`src/rtl/sonuc_bcd_donusturucu_pkg.sv`:
```
// Shared definitions for the result-to-BCD conversion stage.
// Latency: none (types and constants only).
// Backpressure: none.
package hesap_paket;

  localparam int VARSAYILAN_VERI_GENISLIGI = 64;
  localparam int VARSAYILAN_BASAMAK        = 20;
  localparam int BASAMAK_GENISLIGI         = 4;

  typedef enum logic [1:0] {
    BOSTA    = 2'd0,
    DONUSTUR = 2'd1,
    BITTI    = 2'd2
  } durum_t;

endpackage

```
`src/rtl/bcd_duzelt.sv`:
```
// Double-dabble digit correction: adds 3 to a BCD digit that is 5 or more.
// Latency: combinational.
// Backpressure: none.
// Ports: basamak - incoming 4-bit digit; duzeltilmis - corrected digit.
module bcd_duzelt
  import hesap_paket::*;
(
  input  logic [BASAMAK_GENISLIGI-1:0] basamak,
  output logic [BASAMAK_GENISLIGI-1:0] duzeltilmis
);

  assign duzeltilmis = (basamak >= 4'd5) ? basamak + 4'd3 : basamak;

endmodule

```
`src/rtl/sonuc_bcd_donusturucu.sv`:
```
// Captures an unsigned result and converts it to packed BCD (one double-dabble step per clock).
// Latency: bcd_gecerli rises VERI_GENISLIGI edges after the capture edge; same edge for overflow.
// Backpressure: output held until alindi; new start edges ignored while mesgul.
// Ports: clk/rst (async active-high); sonuc/tasma/hazir/gecerli from the math unit;
//        alindi from the display driver; bcd/anlamli_basamak/hata/bcd_gecerli/mesgul to it.
module sonuc_bcd_donusturucu
  import hesap_paket::*;
#(
  parameter int VERI_GENISLIGI = VARSAYILAN_VERI_GENISLIGI,
  parameter int BASAMAK        = VARSAYILAN_BASAMAK
) (
  input  logic                                 clk,
  input  logic                                 rst,
  input  logic [VERI_GENISLIGI-1:0]            sonuc,
  input  logic                                 tasma,
  input  logic                                 hazir,
  input  logic                                 gecerli,
  input  logic                                 alindi,
  output logic [BASAMAK_GENISLIGI*BASAMAK-1:0] bcd,
  output logic [4:0]                           anlamli_basamak,
  output logic                                 hata,
  output logic                                 bcd_gecerli,
  output logic                                 mesgul
);

  localparam int BCD_W    = BASAMAK_GENISLIGI * BASAMAK;
  localparam int SAYAC_W  = $clog2(VERI_GENISLIGI + 1);

  durum_t                    durum, sonraki_durum;
  logic                      baslat, baslat_q, baslat_yukselen;
  logic [VERI_GENISLIGI-1:0] kaydirma, kaydirma_sonraki;
  logic [BCD_W-1:0]          bcd_acc, duzelt, acc_sonraki;
  logic [SAYAC_W-1:0]        sayac;
  logic                      son_adim;

  // Index of the highest nonzero digit plus one; a zero value still shows one digit.
  function automatic logic [4:0] anlamli_say(input logic [BCD_W-1:0] v);
    logic [4:0] n;
    n = 5'd1;
    for (int i = 0; i < BASAMAK; i++) begin
      if (v[i*BASAMAK_GENISLIGI +: BASAMAK_GENISLIGI] != '0) n = 5'(i + 1);
    end
    return n;
  endfunction

  // The edge register runs in every state so a held level never retriggers.
  assign baslat          = hazir & gecerli;
  assign baslat_yukselen = baslat & ~baslat_q;

  for (genvar g = 0; g < BASAMAK; g++) begin : g_duzelt
    bcd_duzelt u_duzelt (
      .basamak     (bcd_acc[g*BASAMAK_GENISLIGI +: BASAMAK_GENISLIGI]),
      .duzeltilmis (duzelt[g*BASAMAK_GENISLIGI +: BASAMAK_GENISLIGI])
    );
  end

  // Correct first, then shift {bcd_acc, kaydirma} left by one.
  assign acc_sonraki      = {duzelt[BCD_W-2:0], kaydirma[VERI_GENISLIGI-1]};
  assign kaydirma_sonraki = {kaydirma[VERI_GENISLIGI-2:0], 1'b0};
  assign son_adim         = (sayac == SAYAC_W'(VERI_GENISLIGI - 1));

  always_comb begin
    sonraki_durum = durum;
    case (durum)
      BOSTA:    if (baslat_yukselen) sonraki_durum = tasma ? BITTI : DONUSTUR;
      DONUSTUR: if (son_adim)        sonraki_durum = BITTI;
      BITTI:    if (alindi)          sonraki_durum = BOSTA;
      default:                       sonraki_durum = BOSTA;
    endcase
  end

  always_ff @(posedge clk or posedge rst) begin
    if (rst) begin
      durum           <= BOSTA;
      baslat_q        <= 1'b0;
      kaydirma        <= '0;
      bcd_acc         <= '0;
      sayac           <= '0;
      bcd             <= '0;
      anlamli_basamak <= '0;
      hata            <= 1'b0;
    end else begin
      durum    <= sonraki_durum;
      baslat_q <= baslat;
      case (durum)
        BOSTA: begin
          if (baslat_yukselen) begin
            if (tasma) begin
              bcd             <= '0;
              anlamli_basamak <= '0;
              hata            <= 1'b1;
            end else begin
              kaydirma <= sonuc;
              bcd_acc  <= '0;
              sayac    <= '0;
            end
          end
        end
        DONUSTUR: begin
          // The top digit can never carry out when 10^BASAMAK > 2^VERI_GENISLIGI.
          assert (duzelt[BCD_W-1] == 1'b0);
          bcd_acc  <= acc_sonraki;
          kaydirma <= kaydirma_sonraki;
          sayac    <= sayac + SAYAC_W'(1);
          if (son_adim) begin
            bcd             <= acc_sonraki;
            anlamli_basamak <= anlamli_say(acc_sonraki);
            hata            <= 1'b0;
          end
        end
        default: ;
      endcase
    end
  end

  assign bcd_gecerli = (durum == BITTI);
  assign mesgul      = (durum != BOSTA);

endmodule

```
`config.mk`:
```
export PLATFORM = ihp-sg13g2
export DESIGN_NAME = sonuc_bcd_donusturucu
export DESIGN_NICKNAME = d
export VERILOG_FILES = /design/src/rtl/sonuc_bcd_donusturucu_pkg.sv /design/src/rtl/bcd_duzelt.sv /design/src/rtl/sonuc_bcd_donusturucu.sv
export SDC_FILE = /design/constraint.sdc
export NUM_CORES = 1
export LEC_CHECK = 0
export BUFFER_PORTS_ARGS = -buffer_cell sg13g2_buf_2
export CORE_MARGIN = 20
export CORE_UTILIZATION = 50
export CTS_CLUSTER_DIAMETER = 150
export DETAILED_ROUTE_END_ITERATION = 10
export PLACE_DENSITY = 0.71
export SETUP_SLACK_MARGIN = 0.3
export SYNTH_ARGS = -nofsm -noshare
export SYNTH_HDL_FRONTEND = slang
export SYNTH_HIERARCHICAL = 1
export SYNTH_SLANG_ARGS = --single-unit
```
`constraint.sdc`:
```
create_clock -name clk -period 4.9 [get_ports clk]
set_input_delay 0.245 -clock clk [delete_from_list [all_inputs] [get_ports clk]]
set_output_delay 0.245 -clock clk [all_outputs]
set_load 0.1 [all_outputs]
```
==> results of run 1 <==
[how the worst max path moves through the flow]
stage	from	end	slack, ns	cells past startpoint
5_1_grt	sayac[0]	bcd[19]	2.46	12
2_1_floorplan	rst	anlamli_basamak[0]	0.39	1
4_1_cts	sayac[0]	bcd[19]	2.71	12
3_5_place_dp	sayac[0]	bcd[19]	2.71	12
3_3_place_gp	sayac[0]	bcd[18]	2.83	13
6_report	sayac[0]	bcd[19]	2.71	12
[power by group through the flow]
stage          sequential, W  clock (W)  combinational (W)
6_report             0.00322    0.00165            0.00123
5_1_grt              0.00324    0.00175            0.00138
3_5_place_dp         0.00324          0            0.00123
2_1_floorplan        0.00329          0            0.00108
4_1_cts              0.00322    0.00167            0.00123
3_3_place_gp         0.00323          0            0.00121
[metrics by stage]
| step | power [W] | instances | hold WS [ns] |
|---|---|---|---|
| 3_5_place_dp | 0.00447 | 1577 | 0.275 |
| 6_report | 0.00610 | 1618 | 0.115 |
| 4_1_cts | 0.00613 | 1618 | 0.0894 |
| 3_3_place_gp | 0.00444 | 1577 | 0.269 |
| 2_1_floorplan | 0.00437 | 1355 | 0.262 |
| 5_1_grt | 0.00637 | 1618 | 0.0751 |
[flip-flops by register name (all words and copies together) (netlist names)]
signal,count
anlamli_basamak,5
baslat_q,1
bcd,80
bcd_acc,80
durum,2
hata,1
kaydirma,64
sayac,7
[placed cells by master (no fill, tap or decap), types with 2 or more instances in the layout]
master,n
sg13g2_a21o_1,24
sg13g2_a21oi_1,72
sg13g2_a22oi_1,104
sg13g2_and2_1,71
sg13g2_and3_1,2
sg13g2_and4_1,2
sg13g2_buf_1,149
sg13g2_buf_16,32
sg13g2_buf_2,157
sg13g2_buf_8,9
sg13g2_dfrbpq_1,240
sg13g2_inv_1,106
sg13g2_mux2_1,20
sg13g2_mux2_2,20
sg13g2_nand2_1,238
sg13g2_nand2b_1,25
sg13g2_nand3_1,7
sg13g2_nand4_1,2
sg13g2_nor2_1,49
sg13g2_nor2b_1,44
sg13g2_nor3_1,2
sg13g2_nor4_1,19
sg13g2_o21ai_1,180
sg13g2_or2_1,2
sg13g2_or2_2,20
sg13g2_xnor2_1,19
[cell type report]
cell class / count / area, um2
inverter: 106 / 577
fill: 2355 / 18500
multi-input combinational: 925 / 8760
clock buffer: 41 / 1660
timing repair buffer: 306 / 2510
sequential: 240 / 11800
[per-layer routing]
layer	wire [um]	share of wire	vias up
Metal5	0	0	-
Metal4	825	0.021	0
Metal3	17900	0.45	157
Metal2	21100	0.53	4443
Metal1	-	-	5266
[worst register-to-register path, delay by kind of cell, from the launching register on]
family                 cells  stage delay [ns]
AND/OR/NAND/NOR            3             0.58
buffers and inverters      7             1.00
AO/OA/AOI/OAI              2             0.26
flip-flops                 1             0.23
==> impl_metrics.prom, run 1 <==
# TYPE chip_impl_metric gauge
chip_impl_metric{name="worst_hold_path.num_cells",unit=""} 2
chip_impl_metric{name="syn_area",unit="mm2"} 0.0223
chip_impl_metric{name="max_freq",unit="MHz"} 456
chip_impl_metric{name="cts_resized",unit=""} 0
chip_impl_metric{name="die_width",unit="um"} 251
chip_impl_info{name="critical_path_class",value="reg -> reg"} 1
chip_impl_metric{name="power_per_cell_area",unit="mW/mm2"} 242
chip_impl_metric{name="yosysWarningCount",unit=""} 23
chip_impl_metric{name="final_core_util",unit=""} 0.577
chip_impl_metric{name="place_area",unit="mm2"} 0.0236
chip_impl_metric{name="post-route-worst-setup-slack",unit="ns"} 2.71
chip_impl_metric{name="post_synth.cell_area_avg",unit="um2"} 16.5
chip_impl_info{name="min-delay-path-class",value="in -> reg"} 1
chip_impl_metric{name="comb_pwr_share",unit=""} 0.202
chip_impl_metric{name="globalRoutemetal4Util",unit=""} 0.000208
chip_impl_metric{name="grtUsageTotal",unit=""} 0.0825
chip_impl_metric{name="grtUsagemetal2",unit=""} 0.206
chip_impl_metric{name="grt_pass1_vias",unit=""} 10100
chip_impl_metric{name="finalInstanceArea",unit="mm2"} 0.0253
chip_impl_metric{name="io_buffers",unit=""} 157
chip_impl_metric{name="place_congestion",unit=""} 0.531
chip_impl_metric{name="gr-total-overflow",unit=""} 0
chip_impl_metric{name="max_slew_margin",unit=""} 0.798
chip_impl_metric{name="max-clock-path-buffers",unit=""} 3
chip_impl_metric{name="grt_metal3_usage",unit=""} 0.132
chip_impl_metric{name="num_tap_cells",unit=""} 0
chip_impl_metric{name="least_margin_pin_slew",unit="ns"} 0.506
chip_impl_metric{name="cp.buffers_inverters",unit=""} 7
chip_impl_metric{name="final_net_count",unit=""} 1688
chip_impl_metric{name="crit_path_max_fanout",unit=""} 8
chip_impl_metric{name="clk_pin_slew_worst_paths",unit="ns"} 0.03
chip_impl_metric{name="detail_route.wl_per_cell",unit="um"} 24.6
chip_impl_metric{name="initial_utilization",unit=""} 0.510
chip_impl_metric{name="data_arrival_critical_path",unit="ns"} 2.35
chip_impl_metric{name="num_rows",unit=""} 55
chip_impl_metric{name="timing.final.crit_share",unit=""} 0.447
chip_impl_info{name="critPathLaunchType",value="flip-flop"} 1
chip_impl_info{name="worst_setup_path_end_kind",value="flip-flop"} 1
chip_impl_info{name="holdCritStartpoint",value="hazir"} 1
chip_impl_metric{name="post-route-min-period",unit="ns"} 2.19
chip_impl_metric{name="seqPwrFrac",unit=""} 0.527
chip_impl_metric{name="vias_per_cell",unit=""} 6.10
chip_impl_metric{name="ff2ff_path_depth",unit=""} 12
chip_impl_metric{name="routed-via-count",unit=""} 9866
chip_impl_metric{name="internal_power",unit="W"} 0.00458
chip_impl_metric{name="power.net_switching",unit="W"} 0.00152
chip_impl_metric{name="fanout_violations",unit=""} 0
chip_impl_metric{name="regToRegSetupSlack",unit="ns"} 2.71
chip_impl_metric{name="die_h",unit="um"} 251
chip_impl_metric{name="fin_worst_skew",unit="ns"} 0.00752
chip_impl_info{name="cts_root_buf",value="sg13g2_buf_8"} 1
chip_impl_metric{name="final.setup.tns",unit="ns"} 0
chip_impl_metric{name="drive_gt1_frac",unit=""} 0.148
chip_impl_metric{name="leakagePower",unit="nW"} 1310
chip_impl_info{name="tritoncts",value="built"} 1
chip_impl_metric{name="maxCapViolCount",unit=""} 0
chip_impl_metric{name="cell_count_after_synthesis",unit=""} 1355
chip_impl_metric{name="hold_viol",unit=""} 0
chip_impl_metric{name="die-area",unit="mm2"} 0.0631
chip_impl_metric{name="grt_antenna_before_repair",unit=""} 0
chip_impl_info{name="critical-path-slowest-cell",value="sg13g2_and4_1"} 1
chip_impl_metric{name="p_sw_frac",unit=""} 0.249
chip_impl_info{name="cpMostUsedCell",value="sg13g2_buf_1"} 1
chip_impl_metric{name="dp_hpwl",unit="um"} 30700
chip_impl_metric{name="mappedNetlistNets",unit=""} 1425
chip_impl_info{name="regToRegEndpoint",value="bcd[19]"} 1
chip_impl_metric{name="critical_path.max_stage_delay",unit="ns"} 0.25
chip_impl_metric{name="global_route_wire_length_before_repair",unit="um"} 63300
chip_impl_metric{name="timing_max_transition_violations_final",unit=""} 0
chip_impl_info{name="timing.critical_path.cells",value="and4_1, nand3_1, o21ai_1, nand2b_2, buf_1, buf_1, buf_1, buf_1, buf_1, buf_1, buf_1, o21ai_1"} 1
chip_impl_info{name="reg2reg_from",value="sayac[0]"} 1
chip_impl_info{name="status",value="finished clean"} 1
chip_impl_metric{name="vdd_ir_drop_max",unit="V"} 0.00309
chip_impl_metric{name="num_io_pins",unit=""} 158
chip_impl_metric{name="cp_data_required_time",unit="ns"} 5.06
chip_impl_metric{name="dp_worst_setup_slack",unit="ns"} 2.71
chip_impl_metric{name="finalSetupViolations",unit=""} 0
chip_impl_metric{name="tritoncts_num_sinks",unit=""} 240
chip_impl_metric{name="cts.hold.buffers_added",unit=""} 0
chip_impl_metric{name="detail_route.first_pass.iterations",unit=""} 5
chip_impl_info{name="grt_setup_unrepaired",value="false"} 1
chip_impl_metric{name="grt_max_degree",unit=""} 9
chip_impl_metric{name="antenna_cells",unit=""} 0
chip_impl_info{name="global_route_layer_with_the_greatest_usage",value="Metal2"} 1
chip_impl_metric{name="worst_skew_pair.late_latency",unit="ns"} 0.29
chip_impl_metric{name="cts_inserted_buffers",unit=""} 39
chip_impl_info{name="min_delay_worst_endpoint",value="baslat_q"} 1
chip_impl_metric{name="number_of_h_tree_levels",unit=""} 3
chip_impl_metric{name="detail-route-antenna-nets",unit=""} 0
chip_impl_metric{name="drc",unit=""} 0
chip_impl_metric{name="setup_repair_bufs_after_cts",unit=""} 0
chip_impl_info{name="worst_path_dominant_cell_family",value="buffers and inverters"} 1
chip_impl_metric{name="detailedRoute.firstIterationViolations",unit=""} 564
chip_impl_metric{name="clock_power_share",unit=""} 0.271
chip_impl_metric{name="drt-total-wl",unit="um"} 39800
chip_impl_metric{name="fp.coreArea",unit="mm2"} 0.0438
chip_impl_metric{name="syn2layout_area_growth",unit="%"} 13.2
Note: power is estimated with default switching activity, not from simulation.
==> run 2: changes to the inputs <==
Clock period 4.9 ns to 2.1 ns, I/O delays scaled along.
==> impl_metrics.prom, run 2 (same netlist as run 1, synthesis figures left out) <==
# TYPE chip_impl_metric gauge
chip_impl_info{name="status",value="finished clean"} 1
chip_impl_metric{name="cts_inserted_buffers",unit=""} 39
chip_impl_metric{name="dp_hpwl",unit="um"} 31400
chip_impl_metric{name="io_buffers",unit=""} 157
chip_impl_metric{name="cts_resized",unit=""} 0
chip_impl_metric{name="gr-total-overflow",unit=""} 0
chip_impl_info{name="critical_path_class",value="reg -> reg"} 1
chip_impl_info{name="timing.critical_path.cells",value="nor2_1, mux2_2, nor4_1, and2_1, and3_1, o21ai_1, a22oi_1, a21o_1"} 1
chip_impl_metric{name="die_width",unit="um"} 251
chip_impl_metric{name="detailedRoute.firstIterationViolations",unit=""} 535
chip_impl_metric{name="hold_viol",unit=""} 0
chip_impl_metric{name="max_freq",unit="MHz"} 600
chip_impl_metric{name="power_per_cell_area",unit="mW/mm2"} 560
chip_impl_metric{name="finalSetupViolations",unit=""} 0
chip_impl_metric{name="num_tap_cells",unit=""} 0
chip_impl_info{name="critPathLaunchType",value="flip-flop"} 1
chip_impl_metric{name="detail_route.first_pass.iterations",unit=""} 5
chip_impl_info{name="reg2reg_from",value="bcd_acc[40]"} 1
chip_impl_info{name="tritoncts",value="built"} 1
chip_impl_metric{name="max-clock-path-buffers",unit=""} 3
chip_impl_metric{name="cell_count_after_placement",unit=""} 1593
chip_impl_metric{name="global_route_wire_length_before_repair",unit="um"} 65600
chip_impl_metric{name="ff2ff_path_depth",unit=""} 8
chip_impl_metric{name="timing.final.crit_share",unit=""} 0.794
chip_impl_metric{name="timing_max_transition_violations_final",unit=""} 0
chip_impl_info{name="reg.largest.list",value="bcd (80), bcd_acc (80), kaydirma (64)"} 1
chip_impl_info{name="min-delay-path-class",value="in -> reg"} 1
chip_impl_metric{name="clk_pin_slew_worst_paths",unit="ns"} 0.03
chip_impl_metric{name="final.setup.tns",unit="ns"} 0
chip_impl_metric{name="regToRegSetupSlack",unit="ns"} 0.43
chip_impl_metric{name="fanout_violations",unit=""} 0
chip_impl_info{name="cts_root_buf",value="sg13g2_buf_8"} 1
chip_impl_info{name="layout.cells.most_common",value="sg13g2_dfrbpq_1"} 1
chip_impl_metric{name="power.net_switching",unit="W"} 0.00363
chip_impl_metric{name="grtUsageTotal",unit=""} 0.0859
chip_impl_metric{name="post-layout-total-power",unit="W"} 0.0144
chip_impl_metric{name="grt_antenna_before_repair",unit=""} 0
chip_impl_metric{name="final-instance-count-excl-fill",unit=""} 1660
chip_impl_metric{name="tritoncts_num_sinks",unit=""} 240
chip_impl_metric{name="drt-total-wl",unit="um"} 41400
chip_impl_metric{name="critical_path_depth",unit=""} 8
chip_impl_metric{name="antenna_cells",unit=""} 0
chip_impl_metric{name="data_arrival_critical_path",unit="ns"} 1.84
chip_impl_metric{name="detail-route-antenna-nets",unit=""} 0
chip_impl_metric{name="clock_power_share",unit=""} 0.267
chip_impl_metric{name="fp.coreArea",unit="mm2"} 0.0438
chip_impl_metric{name="comb_pwr_share",unit=""} 0.213
chip_impl_metric{name="die-area",unit="mm2"} 0.0631
chip_impl_metric{name="final_net_count",unit=""} 1730
chip_impl_info{name="worst_setup_path_end_kind",value="flip-flop"} 1
chip_impl_metric{name="vdd_ir_drop_max",unit="V"} 0.00778
chip_impl_metric{name="drc",unit=""} 0
chip_impl_metric{name="worst_skew_pair.late_latency",unit="ns"} 0.30
chip_impl_info{name="regToRegEndpoint",value="anlamli_basamak[2]"} 1
chip_impl_info{name="setup.worst_path.end",value="anlamli_basamak[2]"} 1
chip_impl_metric{name="leakagePower",unit="nW"} 1300
chip_impl_metric{name="place_congestion",unit=""} 0.534
chip_impl_metric{name="detail_route.wl_per_cell",unit="um"} 25.0
chip_impl_info{name="worst_path_dominant_cell_family",value="simple AND/OR/NAND/NOR gates"} 1
chip_impl_info{name="critical-path-slowest-cell",value="sg13g2_nor4_1"} 1
chip_impl_metric{name="grt_pass1_vias",unit=""} 10200
chip_impl_metric{name="seqPwrFrac",unit=""} 0.520
chip_impl_info{name="mostFrequentLayoutCells",value="sg13g2_dfrbpq_1 (240), sg13g2_nand2_1 (238), sg13g2_o21ai_1 (180), sg13g2_buf_2 (170), sg13g2_buf_1 (156)"} 1
chip_impl_metric{name="num_io_pins",unit=""} 158
chip_impl_metric{name="critical_path.max_stage_delay",unit="ns"} 0.34
chip_impl_metric{name="least_margin_pin_slew",unit="ns"} 0.416
chip_impl_metric{name="grt_max_degree",unit=""} 9
chip_impl_info{name="grt_setup_unrepaired",value="false"} 1
chip_impl_metric{name="final.hold.worst_slack",unit="ns"} 0.0238
chip_impl_metric{name="fin_worst_skew",unit="ns"} 0.00925
chip_impl_metric{name="fillers",unit=""} 2293
chip_impl_metric{name="drive_gt1_frac",unit=""} 0.155
chip_impl_metric{name="routed-via-count",unit=""} 10100
chip_impl_metric{name="initial_utilization",unit=""} 0.510
chip_impl_metric{name="max_slew_margin",unit=""} 0.834
chip_impl_metric{name="num_rows",unit=""} 55
chip_impl_metric{name="maxCapViolCount",unit=""} 0
chip_impl_metric{name="cp.buffers_inverters",unit=""} 0
chip_impl_metric{name="p_sw_frac",unit=""} 0.251
chip_impl_info{name="crit_path_start",value="bcd_acc[40]"} 1
chip_impl_metric{name="number_of_h_tree_levels",unit=""} 3
chip_impl_metric{name="crit_path_max_fanout",unit=""} 6
chip_impl_metric{name="vias_per_cell",unit=""} 6.09
chip_impl_metric{name="syn2layout_area_growth",unit="%"} 15.6
chip_impl_metric{name="internal_power",unit="W"} 0.0108
chip_impl_metric{name="die_h",unit="um"} 251
chip_impl_metric{name="cp_data_required_time",unit="ns"} 2.27
chip_impl_metric{name="post-route-min-period",unit="ns"} 1.67
## run 2: cell count changes in the layout (fill, tap and decap cells not counted)
cell,before,now
sg13g2_buf_1,149,156
sg13g2_buf_2,157,170
sg13g2_buf_8,9,11
sg13g2_dlygate4sd3_1,0,17
sg13g2_inv_1,106,105
sg13g2_buf_4,0,3
sg13g2_inv_4,0,1
## run 2: cell type report
cell class | count | area, um2 | area share
multi-input cells | 925 | 8760 | 0.339
flip-flops and latches | 240 | 11800 | 0.456
inverters | 106 | 582 | 0.0226
clock buffers | 41 | 1660 | 0.0645
repair buffers | 348 | 3040 | 0.118
## run 2: metrics by stage
stage,setup slack (ns),area [um2],utilization
2_1_floorplan,0.731,22300,-
3_3_place_gp,0.481,23800,0.543
3_5_place_dp,0.428,23800,0.543
4_1_cts,0.414,25700,0.586
5_1_grt,0.336,25800,0.589
6_report,0.432,25800,0.589
## run 2: worst min path at each step
stage / start / endpoint / slack (ns) / cells past startpoint
6_report: sonuc[59] / kaydirma[59] / 0.02 / 3
3_3_place_gp: hazir / baslat_q / 0.26 / 2
2_1_floorplan: hazir / baslat_q / 0.19 / 1
3_5_place_dp: hazir / baslat_q / 0.27 / 2
4_1_cts: sonuc[57] / kaydirma[57] / 0.0002 / 3
5_1_grt: sonuc[52] / kaydirma[52] / 0.0004 / 3
## run 2: power by group through the flow
stage / clock network (W) / registers (W) / logic, W
6_report: 0.00386 / 0.00751 / 0.00307
5_1_grt: 0.00407 / 0.00757 / 0.00344
4_1_cts: 0.00390 / 0.00752 / 0.00303
3_5_place_dp: 0 / 0.00756 / 0.00300
3_3_place_gp: 0 / 0.00754 / 0.00293
2_1_floorplan: 0 / 0.00761 / 0.00253
## run 2: per-layer routing
metal   vias to the layer above  GRT usage  wire (um)
Metal1                     5365          -          -
Metal2                     4590      0.217      22400
Metal3                      154      0.135      18200
Metal4                        2          0        855
Metal5                        -          0          1
## run 2: worst min-delay path, cell delays in order
cell and delay, ns:
sg13g2_buf_2 0.06, sg13g2_a21oi_1 0.07, sg13g2_o21ai_1 0.05
## run 2: timing repair
action                                  CTS  global route
endpoints found under the hold margin    12             4
hold buffers                             13             4
endpoints found under the setup margin    0            15
setup buffers                             0             9
==> run 3: changes to the inputs <==
Clock period 2.1 ns to 1.74 ns, I/O delays scaled along.
==> impl_metrics.prom, run 3 (same netlist as run 1, synthesis figures left out) <==
# TYPE chip_impl_metric gauge
chip_impl_metric{name="maxCapViolCount",unit=""} 0
chip_impl_metric{name="data_arrival_critical_path",unit="ns"} 1.62
chip_impl_metric{name="die_h",unit="um"} 251
chip_impl_metric{name="seqPwrFrac",unit=""} 0.514
chip_impl_metric{name="num_io_pins",unit=""} 158
chip_impl_metric{name="least_margin_pin_slew",unit="ns"} 0.242
chip_impl_metric{name="final_net_count",unit=""} 1787
chip_impl_metric{name="clock_power_share",unit=""} 0.264
chip_impl_metric{name="internal_power",unit="W"} 0.0132
chip_impl_metric{name="drc",unit=""} 0
chip_impl_metric{name="fillers",unit=""} 2236
chip_impl_metric{name="max_slew_margin",unit=""} 0.904
chip_impl_metric{name="fp.coreArea",unit="mm2"} 0.0438
chip_impl_metric{name="timing.final.crit_share",unit=""} 0.834
chip_impl_metric{name="hold_viol",unit=""} 0
chip_impl_info{name="status",value="finished clean"} 1
chip_impl_metric{name="post-layout-total-power",unit="W"} 0.0176
chip_impl_metric{name="detail-route-antenna-nets",unit=""} 0
chip_impl_metric{name="gr-total-overflow",unit=""} 0
chip_impl_info{name="critical_path_class",value="reg -> reg"} 1
chip_impl_info{name="mostFrequentLayoutCells",value="sg13g2_nand2_1 (237), sg13g2_dfrbpq_1 (224), sg13g2_buf_2 (202), sg13g2_o21ai_1 (180), sg13g2_buf_1 (148)"} 1
chip_impl_metric{name="clk_pin_slew_worst_paths",unit="ns"} 0.02
chip_impl_metric{name="drt-total-wl",unit="um"} 42700
chip_impl_metric{name="initial_utilization",unit=""} 0.510
chip_impl_metric{name="detailedRoute.firstIterationViolations",unit=""} 543
chip_impl_metric{name="num_tap_cells",unit=""} 0
chip_impl_info{name="min-delay-path-class",value="in -> reg"} 1
chip_impl_info{name="worst_setup_path_end_kind",value="flip-flop"} 1
chip_impl_metric{name="syn2layout_area_growth",unit="%"} 20.1
chip_impl_metric{name="max-clock-path-buffers",unit=""} 3
chip_impl_info{name="cts_root_buf",value="sg13g2_buf_8"} 1
chip_impl_info{name="grt_setup_unrepaired",value="true"} 1
chip_impl_metric{name="leakagePower",unit="nW"} 1250
chip_impl_metric{name="cts_inserted_buffers",unit=""} 39
chip_impl_metric{name="antenna_cells",unit=""} 0
chip_impl_metric{name="comb_pwr_share",unit=""} 0.222
chip_impl_metric{name="multi_input_logic_area",unit="mm2"} 0.00899
chip_impl_info{name="tritoncts",value="built"} 1
chip_impl_metric{name="seqCellArea",unit="mm2"} 0.0118
chip_impl_metric{name="place_congestion",unit=""} 0.535
chip_impl_metric{name="grt_antenna_before_repair",unit=""} 0
chip_impl_metric{name="detail_route.first_pass.iterations",unit=""} 5
chip_impl_metric{name="worst_skew_pair.late_latency",unit="ns"} 0.30
chip_impl_metric{name="die_width",unit="um"} 251
chip_impl_metric{name="place_area",unit="mm2"} 0.0238
chip_impl_metric{name="timing_max_transition_violations_final",unit=""} 0
chip_impl_metric{name="grt_pass1_vias",unit=""} 10400
chip_impl_metric{name="final_core_util",unit=""} 0.612
chip_impl_info{name="layout.cells.most_common",value="sg13g2_nand2_1"} 1
chip_impl_metric{name="fanout_violations",unit=""} 0
chip_impl_metric{name="routed-via-count",unit=""} 10300
chip_impl_metric{name="number_of_h_tree_levels",unit=""} 3
chip_impl_metric{name="grt_max_degree",unit=""} 9
chip_impl_metric{name="grtUsageTotal",unit=""} 0.0882
chip_impl_metric{name="p_sw_frac",unit=""} 0.252
chip_impl_info{name="reg.largest.list",value="bcd (80), bcd_acc (80), kaydirma (64)"} 1
chip_impl_metric{name="cp_data_required_time",unit="ns"} 1.91
chip_impl_metric{name="io_buffers",unit=""} 157
chip_impl_metric{name="drive_gt1_frac",unit=""} 0.193
chip_impl_metric{name="global_route_wire_length_before_repair",unit="um"} 67100
chip_impl_info{name="critPathLaunchType",value="flip-flop"} 1
chip_impl_metric{name="power.net_switching",unit="W"} 0.00444
chip_impl_metric{name="final.setup.tns",unit="ns"} 0
chip_impl_metric{name="dp_hpwl",unit="um"} 31700
chip_impl_metric{name="post-route-min-period",unit="ns"} 1.45
chip_impl_metric{name="detail_route.wl_per_cell",unit="um"} 24.9
chip_impl_metric{name="cell_count_after_placement",unit=""} 1601
chip_impl_metric{name="tritoncts_num_sinks",unit=""} 240
chip_impl_metric{name="vias_per_cell",unit=""} 5.98
chip_impl_metric{name="final-instance-count-excl-fill",unit=""} 1717
chip_impl_metric{name="max_freq",unit="MHz"} 689
chip_impl_metric{name="vdd_ir_drop_max",unit="V"} 0.0163
chip_impl_metric{name="finalSetupViolations",unit=""} 0
chip_impl_metric{name="power_per_cell_area",unit="mW/mm2"} 658
chip_impl_metric{name="finalInstanceArea",unit="mm2"} 0.0268
chip_impl_metric{name="die-area",unit="mm2"} 0.0631
chip_impl_metric{name="fin_worst_skew",unit="ns"} 0.00843
chip_impl_metric{name="crit_path_max_fanout",unit=""} 6
chip_impl_metric{name="num_rows",unit=""} 55
## run 3: cell types whose count changed in the layout (fill, tap and decap cells not counted), sizes merged
cell / before / now
buf: 372 / 395
dlygate4sd3: 17 / 51
## run 3: per-stage QoR
| stage | hold slack (ns) | worst slack [ns] |
|---|---|---|
| after floorplan | 0.174 | 0.382 |
| after global placement | 0.246 | 0.211 |
| after detailed placement | 0.249 | 0.149 |
| after CTS | 0.000268 | 0.281 |
| after global routing | 0.00275 | 0.190 |
| final | 0.0214 | 0.290 |
## run 3: path summary, 6_finish.rpt
kind	start	endpoint	cells past startpoint	slack, ns
min	sonuc[3]	kaydirma[3]	3	0.02
max reg2reg	bcd_acc[41]	anlamli_basamak[2]	8	0.29
max	bcd_acc[41]	anlamli_basamak[2]	8	0.29
min in group asynchronous	rst	bcd_acc[76]	3	0.24
min reg2reg	bcd[74]	bcd[74]	2	0.28
max in group asynchronous	rst	bcd[63]	5	1.09
## run 3: power by group through the flow
stage / sequential (W) / clock (W) / combinational (W)
6_report: 0.00908 / 0.00465 / 0.00392
5_1_grt: 0.00915 / 0.00489 / 0.00434
4_1_cts: 0.00907 / 0.00470 / 0.00374
2_1_floorplan: 0.00918 / 0 / 0.00305
3_5_place_dp: 0.00911 / 0 / 0.00361
3_3_place_gp: 0.00910 / 0 / 0.00353
## run 3: layout make-up
cell class	count	area share
Inverter	106	0.0217
Clock buffer	41	0.0620
Multi-Input combinational cell	925	0.335
Sequential cell	240	0.439
Timing Repair Buffer	405	0.142
## run 3: repair_timing
action	CTS	global route
pin swaps	3	21
resized for setup	18	61
hold endpoints to repair	49	1
setup buffers	6	18
setup endpoints to repair	86	129
hold buffers	50	1
## run 3: layer usage
| layer | up-vias | track usage | routed length (um) |
|---|---|---|---|
| Metal4 | 0 | 0.00146 | 862 |
| Metal3 | 148 | 0.136 | 18300 |
| Metal1 | 5460 | - | - |
| Metal2 | 4660 | 0.225 | 23500 |
| Metal5 | - | 0 | 0 |
## run 3: critical path, cell delays in order, from the launching register on
cell             delay, ns
sg13g2_dfrbpq_1       0.21
sg13g2_nor2_1         0.09
sg13g2_mux2_2         0.21
sg13g2_nor4_2         0.24
sg13g2_and2_1         0.16
sg13g2_and3_1         0.15
sg13g2_o21ai_1        0.07
sg13g2_a22oi_1        0.09
sg13g2_a21o_1         0.12
